--- config.mk ---
export PLATFORM = asap7
export DESIGN_NAME = dp_ir_reg
export DESIGN_NICKNAME = d
export VERILOG_FILES = /design/src/rtl/dp_constants.sv /design/src/rtl/dp_ir_match.sv /design/src/rtl/dp_ir_reg.sv
export SDC_FILE = /design/constraint.sdc
export NUM_CORES = 1
export LEC_CHECK = 0
export ABC_CLOCK_PERIOD_IN_PS = 595
export BUFFER_PORTS_ARGS = -buffer_cell BUFx2_ASAP7_75t_R
export CAP_MARGIN = 5
export CORE_MARGIN = 1
export CORE_UTILIZATION = 59
export CORNER = WC
export CTS_BUF_LIST = BUFx8_ASAP7_75t_R
export DETAILED_ROUTE_END_ITERATION = 10
export MAX_ROUTING_LAYER = M5
export PLACE_DENSITY = 0.87
export SYNTH_ARGS = -nofsm -noshare
export SYNTH_HDL_FRONTEND = slang
export SYNTH_SLANG_ARGS = --single-unit
--- constraint.sdc ---
# times in ps, capacitances in fF
create_clock -name tck -period 595 [get_ports tck]
set_clock_uncertainty 20 [all_clocks]
set_input_delay 89.25 -clock tck [delete_from_list [all_inputs] [get_ports tck]]
set_output_delay 89.25 -clock tck [all_outputs]
set_load 2 [all_outputs]
--- src/rtl/dp_constants.sv ---
// Shared constants for the debug TAP instruction path: DR-select encoding and decoder result.
package dp_constants;

   localparam int unsigned SEL_W = 4;

   typedef logic [SEL_W-1:0] sel_t;

   localparam sel_t SEL_BYPASS = 4'h0;
   localparam sel_t SEL_IDCODE = 4'h1;
   localparam sel_t SEL_DTMCS  = 4'h2;
   localparam sel_t SEL_DMI    = 4'h3;

endpackage

--- src/rtl/dp_ir_match.sv ---
// Combinational opcode decoder: maps an IR value to a DR select and an implemented flag.
module dp_ir_match
   import dp_constants::*;
#(
   parameter int unsigned     IR_W      = 5,
   parameter logic [IR_W-1:0] OP_IDCODE = 'h01,
   parameter logic [IR_W-1:0] OP_DTMCS  = 'h10,
   parameter logic [IR_W-1:0] OP_DMI    = 'h11,
   parameter logic [IR_W-1:0] RSV_LO    = 'h12,
   parameter logic [IR_W-1:0] RSV_HI    = 'h17
) (
   input  logic [IR_W-1:0] op,
   output logic            impl,
   output sel_t            sel
);

   // First match wins; unknown opcodes still route to bypass but are flagged.
   always_comb begin
      impl = 1'b1;
      sel  = SEL_BYPASS;
      if (op == OP_IDCODE) begin
         sel = SEL_IDCODE;
      end else if (op == OP_DTMCS) begin
         sel = SEL_DTMCS;
      end else if (op == OP_DMI) begin
         sel = SEL_DMI;
      end else if (op == '0 || op == '1) begin
         sel = SEL_BYPASS;
      end else if (op >= RSV_LO && op <= RSV_HI) begin
         sel = SEL_BYPASS;
      end else begin
         impl = 1'b0;
      end
   end

endmodule

--- src/rtl/dp_ir_reg.sv ---
// JTAG instruction register: capture/shift chain, update register and registered decode.
module dp_ir_reg
   import dp_constants::*;
#(
   parameter int unsigned     IR_W      = 5,
   parameter logic [IR_W-1:0] OP_IDCODE = 'h01,
   parameter logic [IR_W-1:0] OP_DTMCS  = 'h10,
   parameter logic [IR_W-1:0] OP_DMI    = 'h11,
   parameter logic [IR_W-1:0] RSV_LO    = 'h12,
   parameter logic [IR_W-1:0] RSV_HI    = 'h17
) (
   input  logic            tck,
   input  logic            trst_n,
   input  logic            tlr,
   input  logic            capture_ir,
   input  logic            shift_ir,
   input  logic            update_ir,
   input  logic            tdi,
   output logic            tdo_ir,
   output logic [IR_W-1:0] ir_q,
   output sel_t            bsr_sel,
   output logic            ir_upd,
   output logic            bad_ir
);

   // Mandatory xx01 capture pattern, sized without a zero-width replication at IR_W == 2.
   localparam logic [IR_W-1:0] CAPTURE_VAL = IR_W'(2'b01);

   logic [IR_W-1:0] shift_q, shift_d;
   logic [IR_W-1:0] ir_d;
   sel_t            sel_d;
   logic            upd_d;
   logic            bad_d;
   logic            m_impl;
   sel_t            m_sel;

   dp_ir_match #(
      .IR_W      (IR_W),
      .OP_IDCODE (OP_IDCODE),
      .OP_DTMCS  (OP_DTMCS),
      .OP_DMI    (OP_DMI),
      .RSV_LO    (RSV_LO),
      .RSV_HI    (RSV_HI)
   ) u_match (
      .op   (shift_q),
      .impl (m_impl),
      .sel  (m_sel)
   );

   // Priority: tlr > update > capture > shift. ir_q/bsr_sel only move on update.
   always_comb begin
      shift_d = shift_q;
      ir_d    = ir_q;
      sel_d   = bsr_sel;
      upd_d   = 1'b0;
      bad_d   = bad_ir;
      if (tlr) begin
         shift_d = OP_IDCODE;
         ir_d    = OP_IDCODE;
         sel_d   = SEL_IDCODE;
         bad_d   = 1'b0;
      end else if (update_ir) begin
         ir_d  = shift_q;
         sel_d = m_sel;
         upd_d = 1'b1;
         bad_d = bad_ir | ~m_impl;
      end else if (capture_ir) begin
         shift_d = CAPTURE_VAL;
      end else if (shift_ir) begin
         shift_d = {tdi, shift_q[IR_W-1:1]};
      end
   end

   always_ff @(posedge tck) begin
      if (!trst_n) begin
         shift_q <= OP_IDCODE;
         ir_q    <= OP_IDCODE;
         bsr_sel <= SEL_IDCODE;
         ir_upd  <= 1'b0;
         bad_ir  <= 1'b0;
      end else begin
         shift_q <= shift_d;
         ir_q    <= ir_d;
         bsr_sel <= sel_d;
         ir_upd  <= upd_d;
         bad_ir  <= bad_d;
      end
   end

   assign tdo_ir = shift_q[0];

endmodule

=== After elaboration in Yosys (flattened, before gate mapping) ===
Cells that the tools add are included.
Widths: inputs -> output; s select.

* Order comparisons: 2
* Eq/ne operators: 4
* Muxes and demuxes: 11
* Bitwise logic cells: 4
* Reduce and logical (&&, ||, !) cells: 6

{| class="wikitable"
|+ Operators by type and width
! cell !! number
|-
| $eq 5x5->1 const B || 3
|-
| $mux 5 || 2
|-
| $mux 4 || 2
|-
| $mux 1 || 6
|-
| $eq 5x1->1 const B || 1
|-
| $ge 5x5->1 const B || 1
|-
| $le 5x5->1 const B || 1
|-
| $logic_not 5->1 || 1
|-
| $not 1->1 || 3
|-
| $mux 2 || 1
|-
| $reduce_and 2->1 || 1
|-
| $reduce_bool 2->1 || 1
|-
| $reduce_or 2->1 || 1
|-
| $logic_and 1x1->1 || 1
|-
| $logic_or 1x1->1 || 1
|-
| $or 1x1->1 || 1
|}

* Register bits: 16
* Input port bits: 7
* Output and inout port bits: 12
* Word-level logic and storage cells: 32

=== Logic depth before layout (Yosys ltp) ===
Gate-level depths: netlist of run 1.

* Depth in word-level cells: 9
* Depth in mapped cells: 5
* Depth with buffers taken out: 3

=== Modules after synthesis ===
Synthesis of run 1 repeated with hierarchy kept, for this count alone.

* Cell total of the unflattened synthesis: 95
* Area total of the unflattened synthesis: 11.664 um^2

{| class="wikitable"
|+ Modules (own cells, without submodules)
! module !! times used !! cells an instance !! area each (um^2) !! seq. area each (um^2)
|-
| dp_ir_reg || 1 || 86 || 10.760 || 4.666
|-
| dp_ir_match || 1 || 9 || 0.904 || 0.000
|}

=== Worst setup path before layout of run 1 ===
OpenSTA, ideal clock, no wires.

* Path type: reg2reg
* Start: register shift_q[2]
* End: register bad_ir
* Library setup time: 28.3 ps
* Arrival time: 223.6 ps
* Required time: 546.7 ps
* Slack: 323.2 ps
* Cell stages (with the launch flop): 4
* Buffers on the path: 0
* Period minus slack after synthesis: 271.8 ps
* Path through: DFFHQNx1 > NAND3x1 > AND5x1 > OR3x1

* Word-level cells in the longest chain between the ends: 9
* Elaborated cells between the ends (all ways): 16
* Classes of those cells: 2 x order compare; 4 x eq/ne; 5 x mux; 2 x bitwise; 3 x reduce/logical

{| class="wikitable"
|+ Ends and longest elaborated chain
! item !! RTL line !! text
|-
| from (decl) || dp_ir_reg.sv:29 || <nowiki>logic [IR_W-1:0] shift_q, shift_d;</nowiki>
|-
| from (signal assigned) || dp_ir_reg.sv:82 || <nowiki>shift_q <= shift_d;</nowiki>
|-
| $ge 5x5->1 or $le 5x5->1 (tied branches) || dp_ir_match.sv:29 || <nowiki>end else if (op >= RSV_LO && op <= RSV_HI) begin</nowiki>
|-
| $logic_and 1x1->1 || dp_ir_match.sv:29 ||
|-
| $mux 1 || dp_ir_match.sv:29 ||
|-
| $mux 1 || dp_ir_match.sv:27 || <nowiki>end else if (op == '0 || op == '1) begin</nowiki>
|-
| $mux 1 || dp_ir_match.sv:25 || <nowiki>end else if (op == OP_DMI) begin</nowiki>
|-
| $mux 1 || dp_ir_match.sv:23 || <nowiki>end else if (op == OP_DTMCS) begin</nowiki>
|-
| $mux 1 * || dp_ir_match.sv:21 || <nowiki>if (op == OP_IDCODE) begin</nowiki>
|-
| $not 1->1 * || dp_ir_reg.sv:66 || <nowiki>bad_d = bad_ir | ~m_impl;</nowiki>
|-
| $or 1x1->1 * || dp_ir_reg.sv:66 ||
|-
| to (signal assigned) || dp_ir_reg.sv:80 || <nowiki>bad_ir <= 1'b0;</nowiki>
|-
| to (signal assigned) || dp_ir_reg.sv:86 || <nowiki>bad_ir <= bad_d;</nowiki>
|-
| to (decl) || dp_ir_reg.sv:23 || <nowiki>output logic bad_ir</nowiki>
|}

Every way passes the cells marked *; elsewhere a longest branch is shown, timed or not.
A chain may end at the register's enable or synchronous reset.

=== Final worst setup path of run 1 ===
* Start: register shift_q[0]
* End: output tdo_ir

{| class="wikitable"
|+ RTL lines
! item !! RTL line !! text
|-
| to (decl) || dp_ir_reg.sv:19 || <nowiki>output logic tdo_ir,</nowiki>
|}

No word-level cell between the ends.

==> flow_summary.ini, run 1 <==
[clocking]
clock_path_buffers = 2
worst_skew_pair.late_latency_ps = 60
cts_tree = built
path_clk_slew_ps = 18
cts_setup_buffers = 0
cts_hold_buf = 0
cts-root-buf = BUFx8
cts-resized-gates = 0
clock-sinks = 14
htreeDepth = 1
cts_buffers = 3

[yosys]
syn_inst = 81
syn_area_per_cell_um2 = 0.124
yosysWarningCount = 1
synth_flop_cell = DFFHQNx1
ys_types = 19
async_flop_share_pct = 0
ys_ff_latch = 14
yosysSeqAreaShare_pct = 40.6
netlist_area_um2 = 10.1

[final_layout]
multi_input_comb_area_um2 = 4.17
nets = 102
final_common_cell = BUFx2
syn2layout_area_growth_pct = 15.8
stdcell_count = 121
final_cell_mix = BUFx2 (16), DFFHQNx1 (14), INVx1 (13), AO21x1 (7), NAND2x1 (6)
drive_gt1_share_pct = 32.3
fillCellCount = 88
diodes = 0
register_area_um2 = 4.08

[place]
gp_congestion = 0.506
dp_cells = 118
io_buffer_count = 16
place_ws_ps = 283
dp_hpwl_um = 126

[timing]
tightest_slew_ps = 127
max_freq_ghz = 3.16
slew_viol_final = 0
final.setup.tns_ps = 0
setup_viol = 0
fin_worst_hold_slack_ps = 46.5
fin_crit_sh_pct = 53.3
hold_violations = 0
fin_ws_ps = 278
rsz0062_at_grt = false
maxSlewHeadroom_pct = 60.3
post-route-min-period_ps = 317

[floorplan]
initial_utilization_pct = 65.7
io_pins = 19
design.core.area_um2 = 15.3
dieArea_um2 = 37.6
rows = 14
die_h_um = 6.13
die_x_um = 6.13

[power_and_ir_drop]
total_leakage_power_nw = 139
report.power.total_mw = 0.0474
ir_drop_uv = 1490
power.density_mw_per_mm2 = 4070

[setup_path]
worstPathMaxFanout = 3
slowest_delay_ps = 90
cp.required_ps = 486
path_cells = INVx2 -> BUFx2
start_kind = register
cp_slowest_cell = DFFHQNx1
crit_path_end_kind = primary output
critPathKind = reg2out
worstPathArrival_ps = 208

[global_routing]
grt_use_total_pct = 8.22
grt_max_degree = 20
grt_pass1_wl_um = 281
overflow = 0
grt_pass1_vias = 693

[route]
drt_wl_total_um = 164
antenna_left = 0
dr.first_iter.drc_count = 8
avgRoutedWirePerCell_um = 1.36
firstDrtPassIters = 2
vias = 684
routed_via_density = 5.65
drc = 0

[min_path]
hp-class = in2reg

[job]
maxCapViolCount = 0

[status]
run_status = finished clean
## stage by stage
stage	utilization, %	area [µm²]
after floorplan	-	10.1
after global placement	72.7	11.1
after detailed placement	72.7	11.1
after CTS	76.1	11.6
after global routing	76.1	11.6
final	76.1	11.6
## flip-flops by register name, summed over array words and instances (netlist names)
| name | count |
|---|---|
| ir_q | 5 |
| shift_q | 5 |
| bsr_sel | 2 |
| bad_ir | 1 |
| ir_upd | 1 |
## final cells by class
type,count,share of cell area (%)
tie,2,0.751
inverter,16,6.88
multi-input combinational,42,35.8
tap,28,7.01
clock buffer,3,4.51
timing repair buffer,16,10.0
sequential,14,35.0
## routing by layer
metal	wire (µm)	global-route usage, %	vias to the layer above	part of all wire [%]
M5	10	4.25	0	6.1
M7	0	-	-	0
M6	0	-	0	0
M1	-	-	286	-
M2	55	11.7	346	34
M4	12	2.01	14	7.3
M3	86	12.9	38	52
## Yosys cell counts, types with 2 or more instances
cell      count  area, µm²
AND2x2        2      0.175
AND3x1        2      0.175
AND5x1        3      0.350
AO21x1        7      0.612
AOI21x1       5      0.583
BUFx12f       2      0.525
BUFx2         6      0.437
DFFHQNx1     14       4.08
INVx1        13      0.569
INVx2         2      0.117
NAND2x1       6      0.525
OA211x2       4      0.467
OR2x2         2      0.175
OR3x1         4      0.350
OR4x1         5      0.510
## logic make-up (layout without fill, tap and decap cells)
kind of cell	count (synthesis)	count (layout)	share of synthesized area (%)
simple gates	26	26	24.9
buf+inv	24	35	17.5
compound gates	16	16	16.5
flops	14	14	40.6
other cells	1	2	0.435
## power breakdown
part | internal [mW] | switching, mW | leakage, nW | total (mW)
logic | 0.00172 | 0.00268 | 90.7 | 0.00449
clock network | 0.0134 | 0.00677 | 9.90 | 0.0202
registers | 0.0225 | 0.000194 | 38.2 | 0.0227
total | 0.0376 | 0.00965 | 139 | 0.0474
## critical path: cells and delay by family (launching register included)
family / cells / cell delay [ps]
buffers and inverters: 2 / 57
DFF: 1 / 90
## worst paths after layout
kind	cells past startpoint	startpoint	to	slack [ps]
setup / recovery	2	shift_q[0]$_SDFFE_PP1P_	tdo_ir	278
hold / removal	2	trst_n	ir_upd$_SDFF_PP0_	46
setup reg to reg	3	shift_q[2]$_SDFFE_PP0P_	bad_ir$_SDFFE_PP0P_	315
hold reg to reg	2	ir_q[0]$_SDFFE_PP1P_	ir_q[0]$_SDFFE_PP1P_	80
Note: power is estimated with default switching activity, not from simulation.
==> run 2: changes to the inputs <==
--- a/config.mk
+++ b/config.mk
@@ -5,16 +5,17 @@
 export SDC_FILE = /design/constraint.sdc
 export NUM_CORES = 1
 export LEC_CHECK = 0
-export ABC_CLOCK_PERIOD_IN_PS = 595
+export ABC_CLOCK_PERIOD_IN_PS = 268
 export BUFFER_PORTS_ARGS = -buffer_cell BUFx2_ASAP7_75t_R
 export CAP_MARGIN = 5
+export CORE_ASPECT_RATIO = 0.9
 export CORE_MARGIN = 1
-export CORE_UTILIZATION = 59
+export CORE_UTILIZATION = 49
 export CORNER = WC
 export CTS_BUF_LIST = BUFx8_ASAP7_75t_R
 export DETAILED_ROUTE_END_ITERATION = 10
 export MAX_ROUTING_LAYER = M5
-export PLACE_DENSITY = 0.87
+export PLACE_DENSITY = 0.78
 export SYNTH_ARGS = -nofsm -noshare
 export SYNTH_HDL_FRONTEND = slang
 export SYNTH_SLANG_ARGS = --single-unit
==> constraint.sdc (replaced) <==
# times in ps, capacitances in fF
create_clock -name tck -period 268 [get_ports tck]
set_clock_uncertainty 20 [all_clocks]
set_input_delay 40.2 -clock tck [delete_from_list [all_inputs] [get_ports tck]]
set_output_delay 40.2 -clock tck [all_outputs]
set_load 2 [all_outputs]
==> run 2 against run 1 <==
  * Worst setup slack lost 280 ps
  * Utilization shrank 10 points
  * Hold slack lost 35 ps
  * Via count grew 5.0%
  * Cell count grew 9.9%
  * Sequential power grew 120%
  * Die area grew 14%
  * Clock power grew 120%
  * Critical path type is now reg2reg
  * Critical endpoint is now bad_ir$_SDFFE_PP0P_
==> flow_summary.ini, run 2 (same netlist as run 1, synthesis figures left out) <==
[clocking]
cts_buffers = 3
clock_path_buffers = 2
cts-root-buf = BUFx8
worst_skew_pair.late_latency_ps = 60
cts_tree = built
path_clk_slew_ps = 18
clock-sinks = 14
htreeDepth = 1

[route]
drt_wl_total_um = 157
wl_m3_um = 72
antenna_left = 0
wl_m4_um = 15
routed_via_density = 5.40
firstDrtPassIters = 2
drc = 0
vias = 718
wl_m2_um = 58
dr.first_iter.drc_count = 5
top_layer_used = M5
avgRoutedWirePerCell_um = 1.18

[setup_path]
r2r_start = shift_q[1]$_SDFFE_PP0P_
worstPathMaxFanout = 6
start_kind = register
r2r-end = bad_ir$_SDFFE_PP0P_
regToRegSetupSlack_ps = 3
crit_path_end_kind = register
cp.required_ps = 291
critPathKind = reg2reg
worstPathArrival_ps = 288
ff2ff_path_depth = 3

[floorplan]
initial_utilization_pct = 52.9
die_x_um = 6.78
design.core.area_um2 = 19.0
dieArea_um2 = 42.7
die_h_um = 6.30
io_pins = 19
rows = 15

[final_layout]
syn2layout_area_growth_pct = 24.8
largestRegisters = ir_q: 5 flops, shift_q: 5 flops, bsr_sel: 2 flops
nets = 112
diodes = 0
final_common_cell = BUFx2
drive_gt1_share_pct = 38.8
final_cell_mix = BUFx2 (22), DFFHQNx1 (14), INVx1 (13), AO21x1 (7), NAND2x1 (6)
final_core_util_pct = 66.0

[timing]
tightest_slew_ps = 116
final.setup.tns_ps = 0
fin_worst_hold_slack_ps = 11.0
maxSlewHeadroom_pct = 63.7
max_freq_ghz = 3.77
slew_viol_final = 0
post-route-min-period_ps = 265
fin_crit_sh_pct = 99.0
hold_violations = 0
rsz0062_at_grt = true
setup_viol = 0

[min_path]
hp-class = in2reg
min_from = capture_ir
worstHoldEndpoint = shift_q[4]$_SDFFE_PP0P_
whs_path_depth = 3

[power_and_ir_drop]
power.density_mw_per_mm2 = 8470
ir_drop_uv = 4170
total_leakage_power_nw = 157

[status]
run_status = finished clean

[global_routing]
overflow = 0
grt_max_degree = 15
grt_pass1_vias = 714
grt_pass1_wl_um = 279
grt_use_total_pct = 6.74

[place]
dp_hpwl_um = 125
io_buffer_count = 16
gp_congestion = 0.491

[job]
maxCapViolCount = 0
run 2: report_power, final:
part / total (mW) / internal, mW / switching, mW
Clock: 0.0449 / 0.0297 / 0.0152
Sequential: 0.0504 / 0.0499 / 0.000410
Combinational: 0.0110 / 0.00479 / 0.00609
run 2: metal layers:
layer / vias to the layer above / track usage [%]
M1: 306 / -
M2: 354 / 10.9
M3: 44 / 9.13
M4: 14 / 1.96
M5: 0 / 3.73
M6: 0 / -
M7: - / -
run 2: cell type report:
cell class | count | area [µm²]
tie cells | 2 | 0.0875
repair buffers | 26 | 2.01
clock buffers | 3 | 0.525
well taps | 30 | 0.875
inverters | 16 | 0.802
multi-input cells | 42 | 4.17
flip-flops and latches | 14 | 4.08
fillers | 107 | 6.47
run 2: worst max-delay path, cell delays in order (launching register included):
cell and delay (ps):
DFFHQNx1 105, NAND3x1 38, AND5x1 60, OR3x1 25
run 2: what timing repair did:
action                     in CTS  in global routing
hold endpoints to repair        1                  0
gates cloned                    0                  0
gates resized for setup         0                  2
setup endpoints to repair       1                  3
pin swaps                       0                  3
setup buffers                   3                  0
hold buffers                    2                  0
run 2: worst max path at each step:
stage / from / endpoint / slack, ps / depth (start not counted)
after detailed placement: shift_q[1]$_SDFFE_PP0P_ / bad_ir$_SDFFE_PP0P_ / -3 / 3
final: shift_q[1]$_SDFFE_PP0P_ / bad_ir$_SDFFE_PP0P_ / 3 / 3
after floorplan: shift_q[2]$_SDFFE_PP0P_ / bad_ir$_SDFFE_PP0P_ / -3 / 3
after global routing: shift_q[1]$_SDFFE_PP0P_ / bad_ir$_SDFFE_PP0P_ / -4 / 3
after global placement: shift_q[1]$_SDFFE_PP0P_ / bad_ir$_SDFFE_PP0P_ / 3 / 3
after CTS: shift_q[1]$_SDFFE_PP0P_ / bad_ir$_SDFFE_PP0P_ / 0.9 / 3
run 2: per-stage QoR:
step	worst slack (ps)	cell area, µm²	total power, mW	cells
after CTS	0.904	12.5	0.106	133
after global routing	-4.19	12.6	0.109	133
after detailed placement	-3.35	11.6	0.0622	125
after floorplan	-2.75	10.1	0.0608	82
final	2.66	12.6	0.106	133
after global placement	3.02	11.6	0.0621	125
==> run 3: changes to the inputs <==
--- a/config.mk
+++ b/config.mk
@@ -14,7 +14,6 @@
 export CORNER = WC
 export CTS_BUF_LIST = BUFx8_ASAP7_75t_R
 export DETAILED_ROUTE_END_ITERATION = 10
-export MAX_ROUTING_LAYER = M5
 export PLACE_DENSITY = 0.78
 export SYNTH_ARGS = -nofsm -noshare
 export SYNTH_HDL_FRONTEND = slang
==> run 3 against run 2 <==
  * Critical path depth increased by 1
  * Maximum frequency increased by 0.29%
  * Flip-flop and latch count unchanged
  * Final area increased by 0.23%
  * Total power decreased by 0.19%
  * Clock-buffer cell count unchanged
  * Sequential share of layout area decreased by 0.075 points
  * Register-to-register slack about the same
  * Critical endpoint is now shift_q[0]$_SDFFE_PP1P_
  * Highest routed layer unchanged
==> flow_summary.ini, run 3 (same netlist as run 1, synthesis figures left out) <==
[global_routing]
grt_use_total_pct = 5.30
grt_pass1_wl_um = 283
grt_pass1_vias = 702
grt_max_degree = 15
overflow = 0

[job]
maxCapViolCount = 0

[setup_path]
critPathKind = reg2reg
worstPathMaxFanout = 5
cp.required_ps = 305
start_kind = register
worstPathArrival_ps = 302
crit_path_end_kind = register

[final_layout]
syn2layout_area_growth_pct = 25.1
largestRegisters = ir_q: 5 flops, shift_q: 5 flops, bsr_sel: 2 flops
fillCellCount = 107
final_common_cell = BUFx2
final_cell_mix = BUFx2 (21), DFFHQNx1 (14), INVx1 (12), AO21x1 (7), NAND2x1 (6)
nets = 112
diodes = 0
drive_gt1_share_pct = 39.8
stdcell_count = 133
finalInstanceArea_um2 = 12.6

[route]
drc = 0
dr.first_iter.drc_count = 23
firstDrtPassIters = 2
avgRoutedWirePerCell_um = 1.26
antenna_left = 0
vias = 722
drt_wl_total_um = 168
routed_via_density = 5.43

[timing]
tightest_slew_ps = 120
final.setup.tns_ps = 0
hold_violations = 0
slew_viol_final = 0
max_freq_ghz = 3.78
rsz0062_at_grt = true
fin_crit_sh_pct = 98.7
maxSlewHeadroom_pct = 62.6
post-route-min-period_ps = 265
fin_worst_hold_slack_ps = 1.07
setup_viol = 0

[clocking]
path_clk_slew_ps = 18
clock_path_buffers = 2
worst_skew_pair.late_latency_ps = 60
htreeDepth = 1
cts-root-buf = BUFx8
cts_tree = built
clock-sinks = 14
cts_buffers = 3

[power_and_ir_drop]
power.density_mw_per_mm2 = 8430
total_leakage_power_nw = 159
ir_drop_uv = 3750

[place]
gp_congestion = 0.460
dp_cells = 125
dpl_cell_area_um2 = 11.6
io_buffer_count = 16
dp_hpwl_um = 125

[floorplan]
die_x_um = 6.78
initial_utilization_pct = 52.9
die_h_um = 6.30
dieArea_um2 = 42.7
rows = 15
design.core.area_um2 = 19.0
io_pins = 19

[min_path]
hp-class = in2reg

[status]
run_status = finished clean
==> run 3: cell types whose count changed in the layout (fill, tap and decap cells not counted) <==
cell   change
INVx2      +1
INVx1      -1
BUFx2      -1
BUFx3      +1
==> run 3: routing by layer <==
layer  routed length (µm)  up-vias  global-route usage [%]
M1                      -      306                       -
M2                     56      346                    11.0
M3                     82       56                    9.79
M4                     21       14                    2.58
M5                      7        0                    2.75
M6                      0        0                       0
M7                      0        -                       0
==> run 3: stage by stage <==
step | util [%] | power (mW) | setup WS [ps]
finish | 66.1 | 0.106 | 3.44
global route | 66.1 | 0.108 | -4.17
CTS | 66.0 | 0.106 | 3.22
detailed placement | 61.1 | 0.0622 | -2.97
global placement | 61.1 | 0.0621 | 3.03
floorplan | - | 0.0608 | -2.75
==> run 3: final cells by class <==
class	count	area (µm²)	area share (%)
Clock buffer	3	0.525	4.17
Inverter	16	0.816	6.49
Multi-Input combinational cell	42	4.17	33.1
Sequential cell	14	4.08	32.4
Tap cell	30	0.875	6.95
Tie cell	2	0.0875	0.695
Timing Repair Buffer	26	2.03	16.1
==> run 3: timing repair <==
action | in CTS | in global routing
gates resized for setup | 0 | 2
endpoints found under the setup margin | 2 | 3
hold endpoints to repair | 1 | 0
pin swaps | 1 | 3
setup buffers | 4 | 0
hold buffers | 1 | 0
==> run 3: where the power goes <==
| part | leakage, nW | total (mW) | internal, mW | switching (mW) |
|---|---|---|---|---|
| sequential | 38.2 | 0.0504 | 0.0499 | 0.000419 |
| clock | 9.90 | 0.0447 | 0.0297 | 0.0150 |
| combinational | 110 | 0.0110 | 0.00469 | 0.00617 |
==> run 3: final timing paths <==
path                                               from                      end  slack [ps]  cells past startpoint
worst max-delay path            shift_q[1]$_SDFFE_PP0P_  shift_q[0]$_SDFFE_PP1P_           3                      4
worst min-delay path                                tlr        ir_upd$_SDFF_PP0_           1                      3
worst max register to register  shift_q[1]$_SDFFE_PP0P_  shift_q[0]$_SDFFE_PP1P_           3                      4
worst min register to register     ir_q[0]$_SDFFE_PP1P_     ir_q[0]$_SDFFE_PP1P_          76                      2
==> run 3: worst max-delay path, cell delays in order (launching register included) <==
cell,delay (ps)
DFFHQNx1,101
BUFx3,44
INVx2,10
OR4x1,53
AO21x1,34
